<file path="config.mk">
export PLATFORM = asap7
export DESIGN_NAME = cnt_counter_core_flat
export DESIGN_NICKNAME = d
export VERILOG_FILES = /design/src/rtl/cnt_counter_pkg.sv /design/src/rtl/cnt_counter_if.sv /design/src/rtl/cnt_prescaler.sv /design/src/rtl/cnt_counter_core.sv /design/src/flat_wrapper.sv
export SDC_FILE = /design/constraint.sdc
export NUM_CORES = 1
export LEC_CHECK = 0
export BUFFER_PORTS_ARGS = -buffer_cell BUFx3_ASAP7_75t_R
export CAP_MARGIN = 20
export CORE_AREA = 1 1 12.6 12.8
export CORNER = TC
export CTS_CLUSTER_SIZE = 40
export DETAILED_ROUTE_END_ITERATION = 10
export DIE_AREA = 0 0 13.6 13.8
export PLACE_DENSITY = 0.62
export SLEW_MARGIN = 40
export SYNTH_ARGS = -nofsm -noshare
export SYNTH_HDL_FRONTEND = slang
export SYNTH_SLANG_ARGS = --single-unit
</file>
<file path="constraint.sdc">
# times in ps, capacitances in fF
create_clock -name clk_i -period 350 [get_ports clk_i]
set_input_delay 52.5 -clock clk_i [delete_from_list [all_inputs] [get_ports clk_i]]
set_output_delay 52.5 -clock clk_i [all_outputs]
set_load 2 [all_outputs]
</file>
<file path="src/rtl/cnt_counter_pkg.sv">
// Shared widths, value types and reset constant for the counter core and its users.
package cnt_counter_pkg;

   localparam int unsigned CNT_W   = 32;
   localparam int unsigned PRESC_W = 8;

   typedef logic [CNT_W-1:0]   cnt_val_t;
   typedef logic [PRESC_W-1:0] presc_t;

   localparam cnt_val_t CNT_RST_VAL = '0;

endpackage : cnt_counter_pkg

</file>
<file path="src/rtl/cnt_counter_if.sv">
// Control/status bundle between the counter register wrapper (master) and the counter core (slave).
interface cnt_counter_if
   import cnt_counter_pkg::*;
#(
   parameter int unsigned CntWidth   = CNT_W,
   parameter int unsigned PrescWidth = PRESC_W
);

   logic                  cnt_en_i;
   logic                  cnt_clr_i;
   logic [CntWidth-1:0]   cnt_thr_i;
   logic [PrescWidth-1:0] presc_i;
   logic                  irq_en_i;
   logic [CntWidth-1:0]   cnt_val_o;
   logic                  cnt_tc_o;
   logic                  cnt_irq_o;

   modport master (
      output cnt_en_i, cnt_clr_i, cnt_thr_i, presc_i, irq_en_i,
      input  cnt_val_o, cnt_tc_o, cnt_irq_o
   );

   modport slave (
      input  cnt_en_i, cnt_clr_i, cnt_thr_i, presc_i, irq_en_i,
      output cnt_val_o, cnt_tc_o, cnt_irq_o
   );

endinterface : cnt_counter_if

</file>
<file path="src/rtl/cnt_prescaler.sv">
// Programmable prescaler: emits one tick every div_i+1 enabled cycles.
module cnt_prescaler
   import cnt_counter_pkg::*;
#(
   parameter int unsigned Width = PRESC_W
) (
   input  logic             clk_i,
   input  logic             rst_ni,
   input  logic             en_i,
   input  logic             clr_i,
   input  logic [Width-1:0] div_i,
   output logic             tick_o
);

   logic [Width-1:0] p_q;
   logic [Width-1:0] p_d;
   logic             reached;

   // >= rather than == so that lowering div_i never forces a full wrap of p.
   assign reached = (p_q >= div_i);
   assign tick_o  = en_i & ~clr_i & reached;

   always_comb begin
      // NOTE: p_d takes a default first so every path assigns it and no latch is inferred.
      p_d = p_q;
      if (clr_i) begin
         p_d = '0;
      end else if (en_i) begin
         p_d = reached ? '0 : p_q + 1'b1;
      end
   end

   // NOTE: asynchronous active-low reset; state registers use non-blocking assignments only.
   always_ff @(posedge clk_i or negedge rst_ni) begin
      if (!rst_ni) begin
         p_q <= '0;
      end else begin
         p_q <= p_d;
      end
   end

endmodule : cnt_prescaler

</file>
<file path="src/rtl/cnt_counter_core.sv">
// Prescaled wrap-at-threshold up-counter with terminal-count pulse and sticky interrupt.
module cnt_counter_core
   import cnt_counter_pkg::*;
#(
   parameter int unsigned CntWidth   = CNT_W,
   parameter int unsigned PrescWidth = PRESC_W
) (
   input  logic          clk_i,
   input  logic          rst_ni,
   cnt_counter_if.slave  bus
);

   logic [CntWidth-1:0] cnt_val_q;
   logic                cnt_tc_q;
   logic                cnt_irq_q;
   logic                tick;
   logic                wrap;

   cnt_prescaler #(
      .Width (PrescWidth)
   ) u_prescaler (
      .clk_i  (clk_i),
      .rst_ni (rst_ni),
      .en_i   (bus.cnt_en_i),
      .clr_i  (bus.cnt_clr_i),
      .div_i  (bus.presc_i),
      .tick_o (tick)
   );

   // Wrap test precedes the increment, so the count never overflows and a lowered
   // threshold forces a wrap on the very next tick.
   assign wrap = tick & (cnt_val_q >= bus.cnt_thr_i);

   always_ff @(posedge clk_i or negedge rst_ni) begin
      if (!rst_ni) begin
         cnt_val_q <= CntWidth'(CNT_RST_VAL);
         cnt_tc_q  <= 1'b0;
         cnt_irq_q <= 1'b0;
      end else if (bus.cnt_clr_i) begin
         cnt_val_q <= CntWidth'(CNT_RST_VAL);
         cnt_tc_q  <= 1'b0;
         cnt_irq_q <= 1'b0;
      end else begin
         cnt_tc_q <= wrap;
         if (wrap) begin
            cnt_val_q <= '0;
         end else if (tick) begin
            cnt_val_q <= cnt_val_q + 1'b1;
         end
         if (wrap && bus.irq_en_i) begin
            cnt_irq_q <= 1'b1;
         end
      end
   end

   assign bus.cnt_val_o = cnt_val_q;
   assign bus.cnt_tc_o  = cnt_tc_q;
   assign bus.cnt_irq_o = cnt_irq_q;

endmodule : cnt_counter_core

</file>
<file path="src/flat_wrapper.sv">
// flat-port wrapper written by rule: the top's interface ports become plain ports
module cnt_counter_core_flat import cnt_counter_pkg::*;
#(
   parameter int unsigned CntWidth   = CNT_W,
   parameter int unsigned PrescWidth = PRESC_W
)
  (clk_i, rst_ni, bus_cnt_en_i, bus_cnt_clr_i, bus_cnt_thr_i, bus_presc_i, bus_irq_en_i, bus_cnt_val_o, bus_cnt_tc_o, bus_cnt_irq_o);
  cnt_counter_if #(.CntWidth(CntWidth), .PrescWidth(PrescWidth)) bus_i ();
  input  logic clk_i;
  input  logic rst_ni;
  input wire logic [$bits(bus_i.cnt_en_i)-1:0] bus_cnt_en_i;
  input wire logic [$bits(bus_i.cnt_clr_i)-1:0] bus_cnt_clr_i;
  input wire logic [$bits(bus_i.cnt_thr_i)-1:0] bus_cnt_thr_i;
  input wire logic [$bits(bus_i.presc_i)-1:0] bus_presc_i;
  input wire logic [$bits(bus_i.irq_en_i)-1:0] bus_irq_en_i;
  output wire logic [$bits(bus_i.cnt_val_o)-1:0] bus_cnt_val_o;
  output wire logic [$bits(bus_i.cnt_tc_o)-1:0] bus_cnt_tc_o;
  output wire logic [$bits(bus_i.cnt_irq_o)-1:0] bus_cnt_irq_o;
  assign bus_i.cnt_en_i = bus_cnt_en_i;
  assign bus_i.cnt_clr_i = bus_cnt_clr_i;
  assign bus_i.cnt_thr_i = bus_cnt_thr_i;
  assign bus_i.presc_i = bus_presc_i;
  assign bus_i.irq_en_i = bus_irq_en_i;
  assign bus_cnt_val_o = bus_i.cnt_val_o;
  assign bus_cnt_tc_o = bus_i.cnt_tc_o;
  assign bus_cnt_irq_o = bus_i.cnt_irq_o;
  cnt_counter_core #(.CntWidth(CntWidth), .PrescWidth(PrescWidth)) u_core (.clk_i(clk_i), .rst_ni(rst_ni), .bus(bus_i));
endmodule
</file>
# Yosys cells after proc, flatten, opt, wreduce, memory -nomap -nowiden
# Index checks and enable logic that the tools add are counted.
[word_totals] out_inout_bits=34 elab_cells=25 in_bits=45 reg_bits=42
[classes] n_lt_le_gt_ge=2 n_addsub=2 n_mux=9 bitwise_logic=4 n_reduce_logical=4
[op_table] cell="two-way mux 32 bit" n=3
[op_table] cell="adder 32 x 1 -> 32 bit (second input constant)" n=1
[op_table] cell="greater-or-equal comparator 32 bit" n=1
[op_table] cell="two-way mux 8 bit" n=3
[op_table] cell="adder 8 x 1 -> 8 bit (second input constant)" n=1
[op_table] cell="greater-or-equal comparator 8 bit" n=1
[op_table] cell="nonzero test 2 bit" n=2
[op_table] cell="bitwise AND 1 bit" n=3
[op_table] cell="two-way mux 1 bit" n=3
[op_table] cell="nonzero test 3 bit" n=1
[op_table] cell="logical AND 1 bit" n=1
[op_table] cell="inverter 1 bit" n=1

# Logic depth before layout (Yosys ltp)
# Gate-level depths: netlist of run 1.
[logic_depth] depth_word=7 depth_mapped=9 depth_no_buf=6

# Modules after synthesis
# A second synthesis of run 1 with hierarchy kept.
[hier_totals] hier_cells=414 hier_area_um2=52.313
[modules_own_cells] mod="cnt_counter_core" cells_per_inst=336 area_each_um2=42.151 instances=1 seq_area_each_um2=12.889
[modules_own_cells] mod="cnt_prescaler" cells_per_inst=78 area_each_um2=10.162 instances=1 seq_area_each_um2=3.033

# Worst setup path before layout of run 1
# Ideal clock, no wire load.
[synth_timing] path_kind="reg2reg" startpoint="reg u_core.cnt_val_q[13], in the netlist u_core.bus.cnt_val_o[13]" endpoint="reg u_core.cnt_val_q[26], in the netlist u_core.bus.cnt_val_o[26]" setup_ps=8.5 arrival_time_ps=347.2 period_less_slack_ps=355.7 path_slack_ps=-5.7 required_ps=341.5 stages_incl_launch_ff=9 n_path_buf=2 path_cell_list="DFFASRHQNx1 > OR4x1 > OR5x1 > BUFx6f > OR2x2 > OR4x1 > BUFx6f > OR4x1 > OA211x2"
[synth_between] elab_chain_len=4 elab_cells_between_ends=7 cone_classes="add/sub (1); order compare (1); mux (3); bitwise (1); reduce/logical (1)"
[synth_lines] element="start, declared" line="cnt_counter_core.sv:13" rtl="logic [CntWidth-1:0] cnt_val_q;"
[synth_lines] element="start signal, assigned" line="cnt_counter_core.sv:36" rtl="cnt_val_q <= CntWidth'(CNT_RST_VAL);"
[synth_lines] element="start signal, assigned" line="cnt_counter_core.sv:40" rtl="cnt_val_q <= CntWidth'(CNT_RST_VAL);"
[synth_lines] element="start signal, assigned" line="cnt_counter_core.sv:48" rtl="cnt_val_q <= cnt_val_q + 1'b1;"
[synth_lines] element="adder 32 x 1 -> 32 bit or greater-or-equal comparator 32 bit (tied branches)" line="cnt_counter_core.sv:48, cnt_counter_core.sv:32"
[synth_lines] element="two-way mux 32 bit or bitwise AND 1 bit (tied branches)" line="cnt_counter_core.sv:47, cnt_counter_core.sv:32"
[synth_lines] element="two-way mux 32 bit" line="cnt_counter_core.sv:45" rtl="if (wrap) begin"
[synth_lines] element="two-way mux 32 bit" line="cnt_counter_core.sv:39" rtl="end else if (bus.cnt_clr_i) begin"
# Parallel ways exist; a longest one is shown, timed or not. The select of a mux whose other input is x is not followed.
# A chain may end at the register's enable or synchronous reset.

# Worst setup path in the final report of run 1
[layout_timing] startpoint="reg u_core.cnt_val_q[9], in the netlist u_core.bus.cnt_val_o[9]" endpoint="reg u_core.cnt_val_q[26], in the netlist u_core.bus.cnt_val_o[26]"
# Same word-level chain as after synthesis.

==> impl_metrics.json, run 1 <==
{
  "outcome": "finished clean",
  "p_sw_frac": 0.361,
  "hp-class": "input pin to asynchronous set/reset pin",
  "crit_buf_inv": 0,
  "min_period_over_period": 0.980,
  "die_width_um": 13.6,
  "drive_above_1_share": 0.471,
  "clkPwrFrac": 0.291,
  "wl_m3_um": 587,
  "cap_violations": 0,
  "syn2layout_area_growth_pct": 27.9,
  "power.share.combinational": 0.401,
  "cp_slowest_cell": "DFFASRHQNx1",
  "wl_m4_um": 118,
  "drv_slew": 0,
  "yosysSeqAreaShare": 0.318,
  "startpoint_type": "flop",
  "tightestPinTransition_ps": 155,
  "yosysMostFrequentCell": "INVx1",
  "yosysWarningCount": 1,
  "synth_simple_gate_area_frac": 0.255,
  "synth.distinct_cells": 37,
  "synth-compound-area-share": 0.241,
  "synth_area_leaders": "DFFASRHQNx1 32%, XNOR2x2 9.0%, OA21x2 4.7%",
  "rsz0062_at_grt": "false",
  "tritoncts": "done",
  "busiest_layer": "M2",
  "first_global_vias": 3823,
  "path_clk_slew_ps": 25,
  "initial_utilization": 0.373,
  "synth_comb_area_leader": "simple AND/OR/NAND/NOR gates",
  "clk_latency_ps": 57,
  "path_max_fanout": 8,
  "internal-power_uw": 213,
  "synth-xor-area-share": 0.0993,
  "placed_cells": 589,
  "peakVddDrop_mv": 2.00,
  "slew_headroom": 0.515,
  "setup-violations-final": 0,
  "gp_congestion": 0.568,
  "grt_max_degree": 43,
  "p_switching_uw": 120,
  "drc_errors": 0,
  "syn_inst": 369,
  "num_antenna_cells": 0,
  "grt_pass1_wl_mm": 1.87,
  "finish.utilization": 0.477,
  "use_m3": 0.157,
  "skew_ps": 3.84,
  "hold_violations": 0,
  "m4_usage": 0.0265,
  "gr-usage-all-layers": 0.0772,
  "worstSetupPathType": "flop to flop",
  "arrival_ps": 395,
  "n_fill_cell": 713,
  "io_pins": 79,
  "layout.cells.non_filler": 600,
  "syn_area_per_cell_um2": 0.136,
  "clock-sinks": 42,
  "dr.pass1.iters": 3,
  "async_flop_share": 1.00,
  "synth_area_leader_cell": "DFFASRHQNx1",
  "path_delay_family": "simple AND/OR/NAND/NOR gates",
  "die_y_um": 13.8,
  "clock_tree.root_cell": "BUFx4",
  "setup_tns_ps": 0,
  "critPathMaxStageDelay_ps": 66,
  "io_buffer_count": 78,
  "worstPathRequired_ps": 402,
  "synth_seq_cells": 42,
  "p_leak_uw": 0.0571,
  "die_area_um2": 188,
  "max_freq_ghz": 2.92,
  "dpl.hpwl_um": 921,
  "avgViaCountPerCell": 6.73,
  "power.density_nw_per_um2": 5200,
  "cts_buffers": 5,
  "seq_power_share": 0.309,
  "crit_top_cell": "OR4x1",
  "syn_area_um2": 50.1,
  "ant_nets": 0,
  "rows": 43,
  "wl_m2_um": 442,
  "drtIter0Drc": 50,
  "finalCriticalPeriod_ps": 343,
  "holdWs_ps": 4.18,
  "clk_path_buf_depth": 2,
  "yosys-top-cells-count": "43 x INVx1, 42 x DFFASRHQNx1, 28 x XNOR2x2",
  "synthAdderAreaFrac": 0.0105,
  "finalPower_uw": 333,
  "grt_use_m2": 0.175,
  "htree_levels": 2,
  "final_net_count": 559,
  "core_area_um2": 134,
  "critPathCaptureType": "flop",
  "path_cells": "OR4x1 > OR5x1 > OR2x2 > OR4x1 > OR4x1 > OA211x2",
  "synth.top_cell.area_share": 0.318,
  "synthFlopType": "DFFASRHQNx1",
  "wirelength_mm": 1.19,
  "vias": 4038,
  "grt-ovfl-total": 0,
  "wire_per_inst_um": 1.98
}
==> area by class of cell <==
class                           instances  area [µm²]  area share
Tap cell                               86        2.51      0.0392
Tie cell                               42        1.84      0.0287
Sequential cell                        42        15.9       0.249
Timing Repair Buffer                  119        10.6       0.166
Multi-Input combinational cell        261        30.3       0.473
Inverter                               43        1.88      0.0294
Clock buffer                            7       0.919      0.0143
==> repair_timing <==
| action | 4_1_cts | 5_1_grt |
|---|---|---|
| hold endpoints to repair | 0 | 0 |
| hold buffers | 0 | 0 |
| setup endpoints to repair | 0 | 4 |
| setup buffers | 0 | 4 |
| gates resized for setup | 0 | 1 |
==> power by group through the flow <==
stage          clock network (µW)  logic, µW  registers, µW
6_report                     96.7        133            103
5_1_grt                       102        140            103
4_1_cts                      97.5        134            103
3_5_place_dp                    0        133            106
3_3_place_gp                    0        133            105
2_1_floorplan                   0       77.2            111
==> cell usage in the layout (no fill, tap or decap), drive strengths merged, types with 3 or more instances in the layout <==
master     Yosys  final
AND4           6      6
AND5           9      9
INV           43     43
MAJ            4      4
OA21          23     23
AO31           4      4
OR2           15     15
OA211         13     13
OR5            9      9
AO211          4      4
XNOR2         28     28
OA22           9      9
OR3           15     15
AO21          10     10
NOR2          17     17
OR4           14     14
XOR2           3      3
AOI21          6      6
AND3          15     15
DFFASRHQN     42     42
OAI21          6      6
BUF           22    126
AOI22          3      3
AND2          10     10
TIEHI          1     42
NAND2         19     19
OAI22          5      5
==> metrics by stage <==
stage | setup WS (ps) | cell area (µm²)
after floorplan | -5.57 | 51.9
after global placement | 14.0 | 62.7
after detailed placement | 13.0 | 62.7
after CTS | 9.28 | 63.6
after global routing | 1.40 | 64.0
final | 7.16 | 64.0
==> registers in the layout, summed over array words and instances (netlist names) <==
signal,flops
u_core.bus.cnt_irq_o,1
u_core.bus.cnt_tc_o,1
u_core.bus.cnt_val_o,32
u_core.u_prescaler.p_q,8
==> metal layers <==
layer / part of all wire / up-vias
M4: 0.10 / 47
M6: 0 / 0
M7: 0 / -
M2: 0.37 / 2187
M3: 0.50 / 237
M5: 0.031 / 0
M1: - / 1567
==> final timing paths <==
path | start | to | slack [ps] | cells past startpoint
worst max-delay path | u_core.bus.cnt_val_o[9] | u_core.bus.cnt_val_o[26] | 7 | 6
worst min-delay path | rst_ni | u_core.bus.cnt_val_o[2] | 4 | 1
worst max register to register | u_core.bus.cnt_val_o[9] | u_core.bus.cnt_val_o[26] | 7 | 6
worst min register to register | u_core.bus.cnt_irq_o | u_core.bus.cnt_irq_o | 68 | 2
max in group asynchronous | rst_ni | u_core.bus.cnt_irq_o | 302 | 1
min in group clk_i | bus_irq_en_i | u_core.bus.cnt_irq_o | 13 | 2
==> cells by family after synthesis <==
kind of cell | after synthesis
compound gates | 93
xor+xnor | 31
fa+ha+maj | 4
buf+inv | 65
flops | 42
other cells | 1
simple gates | 133
Power figures use the tool's default switching activity.
==> run 2: changes to the inputs <==
BUFFER_PORTS_ARGS = -buffer_cell BUFx2_ASAP7_75t_R   (was -buffer_cell BUFx3_ASAP7_75t_R)
RECOVER_POWER = 100   (was not set)
==> run 2 against run 1 <==
- cell count increased by 0.33%
- largest power group unchanged
- register-to-register slack improved by 3 ps
- cell area decreased by 2.4%
- setup slack improved by 2.5 ps
- largest cell class unchanged
- sequential cell count unchanged
- combinational power decreased by 6%
- clock power decreased by 20%
- utilization decreased by 1.2 points
- first-iteration DRC count increased by 20%
- fmax increased by 0.74%
==> impl_metrics.json, run 2 (same netlist as run 1, synthesis figures left out) <==
{
  "first_global_vias": 3969,
  "grt-ovfl-total": 0,
  "grt_pass1_wl_mm": 1.87,
  "path_clk_slew_ps": 24,
  "ant_nets": 0,
  "critPathCaptureType": "flop",
  "dpl.hpwl_um": 930,
  "finalCriticalPeriod_ps": 340,
  "clk_path_buf_depth": 2,
  "cts_buffers": 5,
  "htree_levels": 2,
  "max_freq_ghz": 2.94,
  "wl_m4_um": 98,
  "p_sw_frac": 0.388,
  "power.share.combinational": 0.411,
  "rows": 43,
  "grt_max_degree": 33,
  "seq_power_share": 0.336,
  "hold_violations": 0,
  "clkPwrFrac": 0.253,
  "io_buffer_count": 78,
  "die_area_um2": 188,
  "wl_m3_um": 595,
  "arrival_ps": 394,
  "layout_commonest_cell": "BUFx2",
  "placed_cells": 594,
  "die_width_um": 13.6,
  "internal-power_uw": 186,
  "p_switching_uw": 118,
  "num_antenna_cells": 0,
  "vias": 4103,
  "outcome": "finished clean",
  "clock_tree.root_cell": "BUFx4",
  "syn2layout_area_growth_pct": 24.8,
  "rsz0062_at_grt": "false",
  "p_leak_uw": 0.0517,
  "worstPathRequired_ps": 403,
  "skew_ps": 4.11,
  "startpoint_type": "flop",
  "finish.utilization": 0.466,
  "wire_per_inst_um": 1.94,
  "final_net_count": 561,
  "tritoncts": "done",
  "die_y_um": 13.8,
  "peakVddDrop_mv": 2.18,
  "min_period_over_period": 0.972,
  "tightestPinTransition_ps": 86.1,
  "io_pins": 79,
  "layout.cells.non_filler": 602,
  "gp_congestion": 0.538,
  "setup-violations-final": 0,
  "initial_utilization": 0.373,
  "n_fill_cell": 764,
  "clock-sinks": 42,
  "cap_violations": 0,
  "reg2reg_from": "u_core.bus.cnt_val_o[9]",
  "worstSetupPathType": "flop to flop",
  "wirelength_mm": 1.17,
  "drtIter0Drc": 60,
  "slew_headroom": 0.731,
  "final_cell_mix": "107 x BUFx2, 43 x INVx1, 42 x DFFASRHQNx1, 42 x TIEHIx1, 28 x XNOR2x2",
  "largest_reg_flops": 32,
  "hp-class": "input pin to asynchronous set/reset pin",
  "drc_errors": 0,
  "gr-usage-all-layers": 0.0771,
  "wl_m2_um": 437,
  "power.density_nw_per_um2": 4870,
  "path_max_fanout": 8,
  "drv_slew": 0,
  "clk_latency_ps": 58,
  "drive_above_1_share": 0.475,
  "critPathLaunch": "u_core.bus.cnt_val_o[9]",
  "avgViaCountPerCell": 6.82,
  "dr.pass1.iters": 4,
  "core_area_um2": 134
}
## run 2: cell types whose count changed in the layout (fill, tap and decap cells not counted), sizes merged
cell  delta
BUF      +2
## run 2: per-stage QoR
step | power, µW | worst slack [ps] | setup TNS (ps) | instance area (µm²) | hold slack, ps
5_1_grt | 317 | 0.837 | 0 | 62.5 | 4.31
2_1_floorplan | 188 | -5.57 | -5.57 | 51.9 | 31.3
4_1_cts | 311 | 6.28 | 0 | 63.0 | 6.60
3_3_place_gp | 232 | 14.5 | 0 | 61.9 | 68.6
3_5_place_dp | 234 | 11.1 | 0 | 62.3 | 56.9
6_report | 304 | 9.68 | 0 | 62.5 | 5.23
## run 2: final timing paths
check	endpoint	slack, ps	cells past startpoint
max	u_core.bus.cnt_val_o[26]	10	6
min	u_core.bus.cnt_val_o[4]	5	2
max reg2reg	u_core.bus.cnt_val_o[26]	10	6
min reg2reg	u_core.bus.cnt_irq_o	68	2
max in group asynchronous	u_core.bus.cnt_irq_o	264	3
min in group clk_i	u_core.bus.cnt_irq_o	16	2
## run 2: timing repair
item / CTS / global route
setup buffers: 0 / 0
setup endpoints to repair: 0 / 7
gates resized for setup: 0 / 2
hold buffers: 1 / 0
endpoints found under the hold margin: 8 / 0
## run 2: cell type report
type                       count  area (µm²)  share of cell area
sequential                    42        15.9               0.255
inverter                      43        1.88              0.0301
tap                           86        2.51              0.0401
clock buffer                   7       0.656              0.0105
timing repair buffer         121        9.35               0.150
tie                           42        1.84              0.0294
multi-input combinational    261        30.3               0.485
## run 2: layer usage
metal / global-route usage / part of all wire
M2: 0.170 / 0.37
M3: 0.163 / 0.51
M4: 0.0216 / 0.084
M5: 0.0193 / 0.033
M6: 0 / 0
M7: 0 / 0
## run 2: worst max-delay path, stage by stage, from the launching register on
cell and delay (ps):
DFFASRHQNx1 64, OR4x1 49, OR5x1 50, OR2x2 28, OR4x1 64, OR4x1 44, OA211x2 36
## run 2: power groups by stage
stage	clock network [µW]	logic (µW)	registers, µW
after floorplan	0	77.2	111
after global placement	0	127	105
after detailed placement	0	129	105
after CTS	78.7	130	103
after global routing	82.9	132	103
final	77.0	125	102
==> run 3: changes to the inputs <==
REMOVE_ABC_BUFFERS = 1   (was not set)
==> run 3 against run 2 <==
- non-clock buffer count fell by 1
- worst hold slack improved by 8.0 ps
- fmax shrank 1.7%
- wire length is 0.34% lower
- critical path type unchanged
- critical endpoint is now u_core.bus.cnt_val_o[15]
- largest cell class unchanged
- highest routed layer unchanged
==> impl_metrics.json, run 3 (same netlist as run 1, synthesis figures left out) <==
{
  "setup_tns_ps": 0,
  "io_buffer_count": 78,
  "syn2layout_area_growth_pct": 25.2,
  "skew_ps": 5.78,
  "clk_path_buf_depth": 2,
  "ant_nets": 0,
  "hold_path_depth": 2,
  "pre_cts_slack_ps": 13.6,
  "initial_utilization": 0.373,
  "vias": 4157,
  "drv_slew": 0,
  "die_width_um": 13.6,
  "startpoint_type": "flop",
  "regToRegEndpoint": "u_core.bus.cnt_val_o[15]",
  "finalCriticalPeriod_ps": 346,
  "tritoncts": "done",
  "arrival_ps": 399,
  "layout_commonest_cell": "BUFx2",
  "p_leak_uw": 0.0526,
  "grt_pass1_wl_mm": 1.85,
  "dpl.hpwl_um": 921,
  "path_max_fanout": 16,
  "largest_reg_flops": 32,
  "grt-ovfl-total": 0,
  "peakVddDrop_mv": 1.72,
  "reg2reg_from": "u_core.bus.cnt_val_o[12]",
  "num_antenna_cells": 0,
  "outcome": "finished clean",
  "gr-usage-all-layers": 0.0760,
  "final_net_count": 560,
  "clock-sinks": 42,
  "hold_start": "bus_irq_en_i",
  "wire_per_inst_um": 1.94,
  "setup_slack_ps": 3.75,
  "hp-class": "input pin to flop",
  "gp_congestion": 0.554,
  "drtIter0Drc": 66,
  "clock_tree.root_cell": "BUFx4",
  "clk_latency_ps": 60,
  "critPathCaptureType": "flop",
  "drc_errors": 0,
  "multi_input_area_um2": 30.3,
  "wirelength_mm": 1.17,
  "rr_worst_depth": 8,
  "die_y_um": 13.8,
  "drive_above_1_share": 0.475,
  "power.density_nw_per_um2": 5140,
  "io_pins": 79,
  "path_clk_slew_ps": 31,
  "min_period_over_period": 0.989,
  "seq_area_um2": 15.9,
  "slew_headroom": 0.339,
  "avgViaCountPerCell": 6.91,
  "finish.utilization": 0.467,
  "htree_levels": 2,
  "final_cell_mix": "85 x BUFx2, 43 x INVx1, 42 x DFFASRHQNx1, 42 x TIEHIx1, 34 x BUFx3",
  "dr.pass1.iters": 4,
  "die_area_um2": 188,
  "core_area_um2": 134,
  "grt_max_degree": 43,
  "rsz0062_at_grt": "true",
  "first_global_vias": 3869,
  "layout.cells.non_filler": 602,
  "worstHoldEndpoint": "u_core.bus.cnt_irq_o",
  "r2r_slack_ps": 4,
  "hold_violations": 0,
  "n_fill_cell": 708,
  "cap_violations": 0,
  "placed_cells": 593,
  "setup-violations-final": 0,
  "tightestPinTransition_ps": 211,
  "rows": 43,
  "worstSetupPathType": "flop to flop",
  "cts_buffers": 5,
  "worstPathRequired_ps": 403,
  "max_freq_ghz": 2.89
}
-- run 3: changes by cell type in the layout (fill, tap and decap cells not counted), sizes merged --
| cell | before | now |
|---|---|---|
| BUF | 128 | 126 |
| INV | 43 | 45 |
-- run 3: worst max path at each step --
stage	start	end	cells past startpoint
global placement	u_core.bus.cnt_val_o[23]	u_core.bus.cnt_val_o[30]	6
floorplan	u_core.u_prescaler.p_q[7]	u_core.bus.cnt_val_o[10]	6
global route	u_core.bus.cnt_val_o[12]	u_core.bus.cnt_val_o[24]	8
finish	u_core.bus.cnt_val_o[12]	u_core.bus.cnt_val_o[15]	8
detailed placement	u_core.bus.cnt_val_o[23]	u_core.bus.cnt_val_o[26]	7
CTS	u_core.bus.cnt_val_o[23]	u_core.bus.cnt_val_o[30]	6
-- run 3: worst max-delay path: stages (launching register included) --
cell and delay, ps:
DFFASRHQNx1 66, BUFx3 27, XNOR2x2 36, OR5x1 59
NOR3x1 22, AOI211x1 19, OA211x2 36, BUFx3 31
OA211x2 37
-- run 3: routing by layer --
metal | up-vias | GRT usage | routed length (µm)
M1 | 1570 | - | -
M2 | 2290 | 0.183 | 464
M3 | 256 | 0.148 | 548
M4 | 41 | 0.0231 | 117
M5 | 0 | 0.0182 | 34
M6 | 0 | 0 | 0
M7 | - | 0 | 0
-- run 3: repair_timing --
action	4_1_cts	5_1_grt
setup endpoints to repair	0	9
setup buffers	0	1
gates resized for setup	0	1
hold buffers	0	0
-- run 3: final cells by class --
class / count / share of cell area
Tap cell: 86 / 0.0400
Sequential cell: 42 / 0.254
Clock inverter: 2 / 0.00302
Tie cell: 42 / 0.0293
Inverter: 43 / 0.0300
Timing Repair Buffer: 120 / 0.149
Multi-Input combinational cell: 261 / 0.484
Clock buffer: 6 / 0.0114
-- run 3: power breakdown --
part,switching [µW],internal (µW),total (µW),leakage [µW]
Combinational,67.1,58.8,126,0.0455
Sequential,5.86,96.3,102,0.00604
Clock,53.0,41.1,94.1,0.00113
-- run 3: through the flow --
stage | cell area, µm² | total power (µW) | hold WS [ps]
after global placement | 61.8 | 232 | 67.8
after CTS | 62.7 | 325 | 12.7
after global routing | 62.7 | 334 | 9.90
final | 62.7 | 322 | 13.2
after floorplan | 50.0 | 182 | 31.3
after detailed placement | 61.8 | 233 | 68.5
